==> config.mk <==
export PLATFORM = asap7
export DESIGN_NAME = multiplier_arbiter
export DESIGN_NICKNAME = d
export VERILOG_FILES = /design/src/rtl/multiplier_arbiter.sv
export SDC_FILE = /design/constraint.sdc
export NUM_CORES = 1
export LEC_CHECK = 0
export BUFFER_PORTS_ARGS = -buffer_cell BUFx2_ASAP7_75t_R
export CAP_MARGIN = 0
export CORE_ASPECT_RATIO = 0.6
export CORE_MARGIN = 1.5
export CORE_UTILIZATION = 49
export CORNER = TC
export CTS_BUF_LIST = BUFx8_ASAP7_75t_R
export DETAILED_ROUTE_END_ITERATION = 6
export PLACE_DENSITY = 0.87
export SLEW_MARGIN = 20
export SYNTH_ARGS = -nofsm -noshare
export SYNTH_HDL_FRONTEND = slang
export SYNTH_SLANG_ARGS = --single-unit
==> constraint.sdc <==
# times in ps, capacitances in fF
create_clock -name clk_i -period 415 [get_ports clk_i]
set_input_delay 41.5 -clock clk_i [delete_from_list [all_inputs] [get_ports clk_i]]
set_output_delay 41.5 -clock clk_i [all_outputs]
set_load 10 [all_outputs]
==> src/rtl/multiplier_arbiter.sv <==
// Round-robin arbiter that shares one external multiplier among NUM_REQ requesters.
// Each grant runs one transaction: issue operands, wait for the result or a timeout, then respond.
module multiplier_arbiter #(
  parameter int DATA_WIDTH = 32,
  parameter int NUM_REQ    = 4,
  parameter int TIMEOUT    = 64
) (
  input  logic                          clk_i,
  input  logic                          rst_n_i,
  input  logic                          clk_en_i,
  input  logic [NUM_REQ-1:0]            req_valid_i,
  input  logic [NUM_REQ*DATA_WIDTH-1:0] req_operand_A_i,
  input  logic [NUM_REQ*DATA_WIDTH-1:0] req_operand_B_i,
  output logic [NUM_REQ-1:0]            req_ready_o,
  output logic                          resp_valid_o,
  output logic [$clog2(NUM_REQ)-1:0]    resp_id_o,
  output logic [2*DATA_WIDTH-1:0]       resp_result_o,
  output logic                          resp_error_o,
  output logic [DATA_WIDTH-1:0]         mul_operand_A_o,
  output logic [DATA_WIDTH-1:0]         mul_operand_B_o,
  output logic                          mul_valid_entry_o,
  input  logic [2*DATA_WIDTH-1:0]       mul_result_i,
  input  logic                          mul_data_valid_i,
  input  logic                          mul_busy_i
);

  localparam int IDW = $clog2(NUM_REQ);
  localparam int CW  = $clog2(TIMEOUT + 1);
  localparam int RW  = 2 * DATA_WIDTH;

  typedef enum logic [1:0] {IDLE, ISSUE, WAIT, RESPOND} state_t;

  state_t                state_q, state_d;
  logic [IDW-1:0]        ptr_q, ptr_d;
  logic [CW-1:0]         cnt_q, cnt_d;
  logic [DATA_WIDTH-1:0] op_a_q, op_a_d;
  logic [DATA_WIDTH-1:0] op_b_q, op_b_d;
  logic [IDW-1:0]        id_q, id_d;
  logic [IDW-1:0]        resp_id_q, resp_id_d;
  logic [RW-1:0]         result_q, result_d;
  logic                  error_q, error_d;

  logic                  grant_found;
  logic [IDW-1:0]        grant_idx;
  logic [NUM_REQ-1:0]    req_ready;
  logic                  mul_valid;
  logic                  resp_valid;
  logic [CW-1:0]         cnt_inc;

  // Search starts just after the last winner, so that winner has lowest priority.
  always_comb begin : rr_search
    int cand;
    grant_found = 1'b0;
    grant_idx   = '0;
    for (int i = 1; i <= NUM_REQ; i++) begin
      cand = int'(ptr_q) + i;
      if (cand >= NUM_REQ) cand = cand - NUM_REQ;
      if (!grant_found && req_valid_i[IDW'(cand)]) begin
        grant_found = 1'b1;
        grant_idx   = IDW'(cand);
      end
    end
  end

  always_comb begin
    state_d    = state_q;
    ptr_d      = ptr_q;
    cnt_d      = cnt_q;
    op_a_d     = op_a_q;
    op_b_d     = op_b_q;
    id_d       = id_q;
    resp_id_d  = resp_id_q;
    result_d   = result_q;
    error_d    = error_q;
    req_ready  = '0;
    mul_valid  = 1'b0;
    resp_valid = 1'b0;
    cnt_inc    = cnt_q + CW'(1);
    if (clk_en_i) begin
      case (state_q)
        IDLE: begin
          if (grant_found && !mul_busy_i) begin
            req_ready[grant_idx] = 1'b1;
            ptr_d   = grant_idx;
            id_d    = grant_idx;
            op_a_d  = req_operand_A_i[int'(grant_idx)*DATA_WIDTH +: DATA_WIDTH];
            op_b_d  = req_operand_B_i[int'(grant_idx)*DATA_WIDTH +: DATA_WIDTH];
            state_d = ISSUE;
          end
        end
        ISSUE: begin
          mul_valid = 1'b1;
          cnt_d     = '0;
          state_d   = WAIT;
        end
        WAIT: begin
          // Valid data takes precedence over a timeout landing in the same cycle.
          if (mul_data_valid_i) begin
            result_d  = mul_result_i;
            error_d   = 1'b0;
            resp_id_d = id_q;
            state_d   = RESPOND;
          end else if (cnt_inc == CW'(TIMEOUT)) begin
            result_d  = '0;
            error_d   = 1'b1;
            resp_id_d = id_q;
            state_d   = RESPOND;
          end else begin
            cnt_d = cnt_inc;
          end
        end
        RESPOND: begin
          resp_valid = 1'b1;
          state_d    = IDLE;
        end
        default: state_d = IDLE;
      endcase
    end
  end

  always_ff @(posedge clk_i or negedge rst_n_i) begin
    if (!rst_n_i) begin
      state_q   <= IDLE;
      ptr_q     <= IDW'(NUM_REQ - 1);
      cnt_q     <= '0;
      op_a_q    <= '0;
      op_b_q    <= '0;
      id_q      <= '0;
      resp_id_q <= '0;
      result_q  <= '0;
      error_q   <= 1'b0;
    end else begin
      state_q   <= state_d;
      ptr_q     <= ptr_d;
      cnt_q     <= cnt_d;
      op_a_q    <= op_a_d;
      op_b_q    <= op_b_d;
      id_q      <= id_d;
      resp_id_q <= resp_id_d;
      result_q  <= result_d;
      error_q   <= error_d;
    end
  end

  // Strobes are forced low while reset is held, even with requests pending.
  assign req_ready_o       = rst_n_i ? req_ready : '0;
  assign mul_valid_entry_o = rst_n_i & mul_valid;
  assign resp_valid_o      = rst_n_i & resp_valid;
  assign resp_id_o         = resp_id_q;
  assign resp_result_o     = result_q;
  assign resp_error_o      = error_q;
  assign mul_operand_A_o   = op_a_q;
  assign mul_operand_B_o   = op_b_q;

endmodule
---- Word level (Yosys, flattened, before mapping) ----
Index checks and enable logic that the tools add are counted.
cells by class
  $add $sub $neg .......................... 9
  multiply operators ...................... 0
  div/mod/pow operators ................... 0
  magnitude comparators ................... 10
  equal/unequal tests ..................... 8
  shift operators ......................... 2
  multiplexer cells ....................... 47
  bitwise logic cells ..................... 2
  reduce and logical (&&, ||, !) cells .... 16
operator list
  kind                   number
  $shiftx A128 B8 Y32    2
  $mux W64               2
  $mux W2                13
  $mux W1                19
  $lt A2 B4 Y1 const B   4
  $mux W4                4
  $mux W7                2
  $pmux W7 S2            1
  $ge A3 B3 Y1 const B   3
  $reduce_and A3 Y1      3
  $bmux W1 S2            4
  $pmux W2 S4            1
  $sub A2 B1 Y2 const B  4
  $add A7 B1 Y7 const B  1
  $eq A7 B7 Y1 const B   1
  $add A2 B2 Y3 const B  2
  $ne A2 B2 Y1 const B   3
  $logic_and A1 B1 Y1    5
  $add A2 B3 Y4 const B  1
  $eq A2 B2 Y1 const B   2
  $ge A4 B3 Y1 const B   1
  $logic_not A1 Y1       4
  $reduce_and A4 Y1      1
  $reduce_bool A2 Y1     2
  8 further kinds        9
word-level totals
  register bits ........................... 144
  latch bits .............................. 0
  bits in writable memories ............... 0
  memory bits (read-only) ................. 0
  bits of input ports ..................... 329
  output and inout bits ................... 137
  memories ................................ 0

---- Logic depth before layout (Yosys ltp) ----
Gate-level depths: netlist of the first run.
  word-level depth ........................ 24
  gate-level depth with buffers ........... 9

---- Worst setup path before layout of the first run ----
OpenSTA, ideal clock, no wires.
  path type ............................... register to output
  from .................................... register ptr_q[1]
  to ...................................... output req_ready_o[0]
  data arrival time ....................... 291.4 ps
  required time ........................... 373.5 ps
  slack ................................... 82.1 ps
  cell stages (with the launch flop) ...... 7
  path buffers ............................ 1
  cell sequence ........................... DFFASRHQNx1 -> INVx2 -> AO32x2 -> OR3x1 -> AND3x2 -> BUFx3 -> AND3x1
on the way
  longest elaborated chain between the ends .. 24
  elaborated cells on any way between the ends .. 52
  those cells by class .................... add/sub: 8; order compare: 6; mux: 30; reduce/logical: 8
ends and longest elaborated chain
  element                                                             RTL line  source
  from (decl)                                                         34        logic [IDW-1:0] ptr_q, ptr_d;
  from (signal assigned)                                              124       ptr_q <= IDW'(NUM_REQ - 1);
  from (signal assigned)                                              134       ptr_q <= ptr_d;
  $add A2 B1 Y3                                                       56        cand = int'(ptr_q) + i;
  $ge A3 B3 Y1 or $sub A2 B1 Y2 (tied branches)                       57        if (cand >= NUM_REQ) cand = cand - NUM_REQ;
  $mux W2                                                             57
  $bmux W1 S2                                                         58        if (!grant_found && req_valid_i[IDW'(cand)]) begin
  $mux W1 (not written as such) (2 in a row)                          58
  $mux W1                                                             58
  $logic_not A1 Y1                                                    58
  $logic_and A1 B1 Y1                                                 58
  (+7 left out)                                                       n/a
  $lt A2 B3 Y1 (not written as such) or $ge A2 B1 Y1 (tied branches)  83        req_ready[grant_idx] = 1'b1;
  $logic_and A1 B1 Y1 (not written as such)                           83
  $mux W1 (not written as such)                                       83
  $demux W1 S2                                                        83
  $mux W4 (*)                                                         82        if (grant_found && !mul_busy_i) begin
  $mux W4 (*)                                                         80        case (state_q)
  $mux W4 (*)                                                         79        if (clk_en_i) begin
  $mux W4 (*)                                                         146       assign req_ready_o = rst_n_i ? req_ready : '0;
  to (decl)                                                           14        output logic [NUM_REQ-1:0] req_ready_o,
Mark *: on every way between the ends. The rest lies on a longest branch, timed or not. The select of a mux whose other input is x is not followed.

---- Worst setup path after layout of the first run ----
  from .................................... register ptr_q[0]
  to ...................................... output req_ready_o[2]
The elaborated chain is that of the path after synthesis.

==> metrics.yaml, run 1 <==
drive_above_1_share: 0.541
nNetsFinal: 1793
grt_pass1_wl_um: 6260
timing.fmax_mhz: 2580
ant_nets: 0
row_count: 44
fin_skew_ps: 4.88
ys_seq_area_frac: 0.452
synthCells: 829
antenna_cells: 0
cap_violations: 0
grt_max_degree: 107
async_flop_share: 1.00
drc: 0
critical_path_arrival_ps: 346
cts.sinks: 144
numCtsBuffers: 17
p_per_area_mw_per_mm2: 17300
layout_commonest_cell: "BUFx2"
n_fill_cell: 1202
port_buffers: 465
final_util: 0.703
design_area_sq_um: 169
slew_viol_final: 0
r2r_cells: 5
dp_hpwl_um: 3250
setup_tns_ps: 0
critPathMaxFanout: 20
dr.pass1.iters: 4
die_h_um: 15.2
viasPerCell: 7.60
dieWidth_um: 23.3
start_kind: "flip-flop"
cp.required_ps: 374
crit_path_start: "ptr_q[0]"
placedInstanceArea_sq_um: 160
path_clk_slew_ps: 17
gr-usage-all-layers: 0.143
htree_levels: 4
total_leakage_power_uw: 0.117
hold_viol: 0
grt_pass1_vias: 10800
grt_setup_unrepaired: "false"
cts.path.max_buffers: 2
gp_congestion: 0.601
avgSynthCellArea_sq_um: 0.146
tightest_slew_ps: 249
synth_ff_type: "DFFASRHQNx1"
syn_area_sq_um: 121
yosys_warnings: 1
cp-end-kind: "output pin"
area_delta_synth_final_pct: 39.7
fin_crit_ps: 388
die-area_sq_um: 353
wl_per_cell_um: 2.76
ys_types: 32
core-area_sq_um: 240
drt_wl_total_um: 4320
drt_iter0_drc: 454
cts_tree: "done"
initial_utilization: 0.503
relSlewSlack: 0.221
peakVddDrop_mv: 6.07
num_vias: 11900
overflow: 0
status: "completed"
crit-reg2reg-launch: "cnt_q[0]"
ioPinCount: 466
hold_class: "primary input to asynchronous set/reset pin"
synth-seq-cells: 144
setup_viol: 0
criticalPathCategory: "flip-flop to output pin"
final_cell_mix: "529 x BUFx2, 148 x INVx1, 144 x DFFASRHQNx1, 144 x TIEHIx1, 131 x OA21x2"
period_share: 0.935
cts_setup_buffers: 0
root_buffer: "BUFx8"
clk_latency_ps: 63
==> sequential cells by signal, indices dropped and copies added (netlist names) <==
signal,cells
cnt_q,7
id_q,2
mul_operand_A_o,32
mul_operand_B_o,32
ptr_q,2
resp_error_o,1
resp_id_o,2
resp_result_o,64
state_q,2
==> layout make-up <==
class | instances | area, sq um | share of cell area
clock inverters | 13 | 0.875 | 0.00519
multi-input cells | 462 | 53.9 | 0.319
well taps | 88 | 2.57 | 0.0152
clock buffers | 19 | 3.32 | 0.0197
tie cells | 144 | 6.30 | 0.0374
inverters | 146 | 6.40 | 0.0380
flip-flops and latches | 144 | 54.6 | 0.324
repair buffers | 549 | 40.7 | 0.241
==> stage by stage <==
| step | total power, uW | setup slack, ps | cells | hold slack [ps] |
|---|---|---|---|---|
| 2_1_floorplan | 2210 | 82.1 | 972 | 14.8 |
| 3_3_place_gp | 2570 | 92.2 | 1468 | 57.2 |
| 3_5_place_dp | 2580 | 89.4 | 1468 | 57.0 |
| 4_1_cts | 2910 | 26.6 | 1565 | 10.9 |
| 5_1_grt | 2990 | 16.3 | 1565 | 8.13 |
| 6_report | 2920 | 27.1 | 1565 | 10.2 |
==> metal layers <==
metal / track usage / vias up / wire (um)
M4: 0.0966 / 375 / 888
M3: 0.246 / 1366 / 1780
M7: 0 / - / 0
M6: 0 / 2 / 2
M5: 0.0740 / 6 / 437
M2: 0.295 / 6033 / 1220
M1: - / 4106 / -
==> power by group <==
part	internal [uW]	total (uW)	switching, uW
clock network	165	323	158
registers	697	771	74.4
logic	606	1820	1220
total	1470	2920	1450
==> worst max-delay path, cell delays in order, from the launching register on <==
cell         delay (ps)
DFFASRHQNx1          84
OA211x2              61
NOR3x2               21
AND3x4               46
AND3x1               30
BUFx2                38
==> synthesized netlist by cell type, types with 2 or more instances <==
cell type      n  share of area
OA211x2        3         0.0029
INVx1        145          0.053
NOR2x1         4         0.0029
AND3x2         2         0.0017
BUFx2         67          0.040
OR3x1          6         0.0043
AO221x1       64          0.077
AND3x1        76          0.055
BUFx4f         3         0.0029
AO22x1        65          0.071
OA21x2       131           0.11
OR5x1          2         0.0019
XOR2x2         3         0.0040
AND4x1         2         0.0017
DFFASRHQNx1  144           0.45
OAI21x1        3         0.0029
OR2x2          4         0.0029
NAND2x1        7         0.0051
AND2x2         6         0.0043
AOI21x1        5         0.0048
BUFx3          5         0.0036
OA22x2        64          0.077
AO21x1         9         0.0065
==> kinds of logic (layout without fill, tap and decap cells) <==
logic type | Yosys count | after routing | synth area share
simple gates | 111 | 111 | 0.0841
xor+xnor | 4 | 4 | 0.00532
other cells | 1 | 144 | 0.000362
flops | 144 | 144 | 0.452
compound gates | 347 | 347 | 0.357
buf+inv | 222 | 727 | 0.101
==> worst paths after layout <==
path,endpoint,slack [ps]
setup reg to reg,resp_result_o[50],75
hold reg to reg,id_q[1],57
setup / recovery,req_ready_o[2],27
max in group asynchronous,ptr_q[1],210
min in group clk_i,resp_result_o[1],13
hold / removal,mul_operand_A_o[1],10
==> timing repair <==
action	in CTS	in global routing
gates resized for setup	0	0
hold endpoints to repair	70	0
hold buffers	65	0
No activity file was read; power rests on OpenSTA's default activity.
==> inputs of run 2 (changes only) <==
--- a/config.mk
+++ b/config.mk
@@ -5,11 +5,12 @@
 export SDC_FILE = /design/constraint.sdc
 export NUM_CORES = 1
 export LEC_CHECK = 0
+export ABC_AREA = 1
 export BUFFER_PORTS_ARGS = -buffer_cell BUFx2_ASAP7_75t_R
 export CAP_MARGIN = 0
 export CORE_ASPECT_RATIO = 0.6
 export CORE_MARGIN = 1.5
-export CORE_UTILIZATION = 49
+export CORE_UTILIZATION = 52
 export CORNER = TC
 export CTS_BUF_LIST = BUFx8_ASAP7_75t_R
 export DETAILED_ROUTE_END_ITERATION = 6
==> run 2 against run 1 <==
Die area grew 16%; the run now ends with negative setup slack unresolved; synthesized area grew 26%; worst hold slack better by 0.27 ps; first-iteration DRC count shrank 46%; global-route usage fell by 0.55 points.
==> metrics.yaml, run 2 <==
root_buffer: "BUFx8"  # unchanged
finalWorstSetupSlack_ps: -16.4  # was 27.1 ps
n_fill_cell: 1261  # was 1202
avgSynthCellArea_sq_um: 0.135  # was 0.146 sq um
pwr-share-clk: 0.075  # was 0.111
synthCells: 1130  # was 829
status: "complete, but fails checks"  # was completed
critPathMaxFanout: 7  # was 20
fin_skew_ps: 5.14  # was 4.88 ps
hold_class: "primary input to flip-flop"  # was primary input to asynchronous set/reset pin
place_inst: 1799  # was 1468
critical_path_arrival_ps: 390  # was 346 ps
tightest_slew_ps: 172  # was 249 ps
cts_tree: "done"  # unchanged
drive_above_1_share: 0.393  # was 0.541
htree_levels: 4  # unchanged
ioPinCount: 466  # unchanged
p_comb_frac: 0.765  # was 0.625
cap_violations: 0  # unchanged
start_kind: "flip-flop"  # unchanged
grt_max_degree: 109  # was 107
cp.required_ps: 374  # about the same
total_leakage_power_uw: 0.152  # was 0.117 uW
dieWidth_um: 25.1  # was 23.3 um
timing.fmax_mhz: 2320  # was 2580 MHz
dr.pass1.iters: 6  # was 4
violations: "negative setup slack"
setup_tns_ps: -37.9  # was 0 ps
synthTopCellsByArea: "DFFASRHQNx1 36%, AOI21x1 15%, NAND3x1 11%"  # was DFFASRHQNx1 45%, OA21x2 11%, AO221x1 7.7%
hold_ws_ps: 10.5  # was 10.2 ps
instances_no_fill: 1959  # was 1565
grt_pass1_vias: 12700  # was 10800
p_per_area_mw_per_mm2: 21900  # was 17300 mW/mm^2
ant_nets: 0  # unchanged
die_h_um: 16.2  # was 15.2 um
seqPwrFrac: 0.160  # was 0.265
gp_congestion: 0.579  # was 0.601
drt_wl_total_um: 4930  # was 4320 um
period_share: 1.04  # was 0.935
total_power_uw: 4770  # was 2920 uW
fin_crit_ps: 431  # was 388 ps
hold_viol: 0  # unchanged
initial_utilization: 0.533  # was 0.503
drt_iter0_drc: 247  # was 454
synth_top_area_share: 0.359  # was 0.452
ys_types: 31  # was 32
drc: 0  # unchanged
nNetsFinal: 2179  # was 1793
setup_viol: 6  # was 0
final_cell_mix: "546 x BUFx2, 199 x AOI21x1, 164 x INVx1, 144 x DFFASRHQNx1, 144 x TIEHIx1"  # was 529 x BUFx2, 148 x INVx1, 144 x DFFASRHQNx1, 144 x TIEHIx1, 131 x OA21x2
multi_input_area_sq_um: 87.4  # was 53.9 sq um
slew_viol_final: 0  # unchanged
grt_setup_unrepaired: "true"  # was false
grt_pass1_wl_um: 6990  # was 6260 um
core-area_sq_um: 286  # was 240 sq um
synth_ff_type: "DFFASRHQNx1"  # unchanged
overflow: 0  # unchanged
synth.most_common_cell: "AOI21x1"  # was INVx1
layout_commonest_cell: "BUFx2"  # unchanged
cts.sinks: 144  # unchanged
yosys.area.top_type: "DFFASRHQNx1"  # unchanged
criticalPathCategory: "flip-flop to output pin"  # unchanged
pre_cts_slack_ps: 28.6  # was 89.4 ps
viasPerCell: 7.02  # was 7.60
relSlewSlack: 0.461  # was 0.221
peakVddDrop_mv: 12.4  # was 6.07 mV
synth_common_cells: "199 x AOI21x1, 166 x INVx1, 152 x NOR2x1"  # was 145 x INVx1, 144 x DFFASRHQNx1, 131 x OA21x2
regArea_sq_um: 54.6  # unchanged
largest_reg_flops: 64  # unchanged
antenna_cells: 0  # unchanged
cp-end-kind: "output pin"  # unchanged
netSwitchingFraction: 0.569  # was 0.497
ys_seq_area_frac: 0.359  # was 0.452
path_clk_slew_ps: 21  # was 17 ps
intPower_uw: 2060  # was 1470 uW
power_switching_uw: 2720  # was 1450 uW
wl_per_cell_um: 2.52  # was 2.76 um
yosys_warnings: 1  # unchanged
row_count: 48  # was 44
async_flop_share: 1.00  # unchanged
clk_latency_ps: 66  # was 63 ps
syn_area_sq_um: 152  # was 121 sq um
die-area_sq_um: 407  # was 353 sq um
port_buffers: 465  # unchanged
gr-usage-all-layers: 0.137  # was 0.143
cts.path.max_buffers: 2  # unchanged
synth-seq-cells: 144  # unchanged
area_delta_synth_final_pct: 43.1  # was 39.7%
dp_hpwl_um: 3660  # was 3250 um
numCtsBuffers: 17  # unchanged
num_vias: 13800  # was 11900
[run 2: cell count changes in the layout (fill, tap and decap cells not counted), moves of 68 or more]
| cell | delta |
|---|---|
| OA21x2 | -129 |
| AOI21x1 | +194 |
| NOR2x1 | +138 |
| NAND3x1 | +86 |
| AND3x1 | -68 |
| NAND2x1 | +126 |
[run 2: layer usage]
layer	wire [um]	global-route usage
M7	0	0
M6	0	0
M5	464	0.0716
M4	771	0.0717
M3	2200	0.254
M2	1500	0.282
[run 2: worst paths after layout]
check	start	end	slack (ps)	cells past startpoint
worst max-delay path	ptr_q[0]	req_ready_o[2]	-16	9
worst min-delay path	mul_result_i[19]	resp_result_o[19]	10	3
worst max register to register	ptr_q[0]	mul_operand_A_o[27]	-2	14
worst min register to register	cnt_q[6]	cnt_q[6]	58	1
max in group asynchronous	rst_n_i	resp_result_o[50]	328	2
min in group asynchronous	rst_n_i	mul_operand_A_o[1]	19	2
[run 2: cells by family (layout without fill, tap and decap cells)]
family          after synthesis  in the layout  synth area share
buf+inv                     251            840            0.0929
flops                       144            144             0.359
compound gates              289            289             0.227
other cells                   1            144          0.000288
xor+xnor                      6              6           0.00633
simple gates                439            440             0.315
[run 2: layout make-up]
class | count | share of cell area
Timing Repair Buffer | 640 | 0.243
Tie cell | 144 | 0.0289
Multi-Input combinational cell | 735 | 0.402
Tap cell | 96 | 0.0129
Clock buffer | 17 | 0.0137
Clock inverter | 15 | 0.0152
Inverter | 168 | 0.0341
Sequential cell | 144 | 0.251
[run 2: what timing repair did]
item                       CTS  global route
setup endpoints to repair    4            67
gates resized for setup     19            54
hold endpoints to repair   108             2
hold buffers                84             2
pin swaps                   12            25
gates cloned                 2             6
setup buffers               14            19
[run 2: stage by stage]
step                      area [sq um]  utilization
after floorplan                    158            -
after global placement             194        0.681
after detailed placement           194        0.681
after CTS                          209        0.731
after global routing               218        0.762
final                              218        0.762
[run 2: power groups by stage]
stage	clock network [uW]	logic (uW)	registers (uW)
after global placement	0	3250	767
after detailed placement	0	3280	772
final	358	3650	762
after CTS	359	3370	762
after floorplan	0	2720	760
after global routing	373	3780	770
[run 2: worst max-delay path, cell delays in order (launching register included)]
cell and delay [ps]:
DFFASRHQNx1 76, BUFx6f 32, XOR2x2 38, OAI21x1 17, NAND2x1 24, NAND3x1 20
NAND3x2 31, BUFx3 26, AND4x1 31, BUFx6f 25
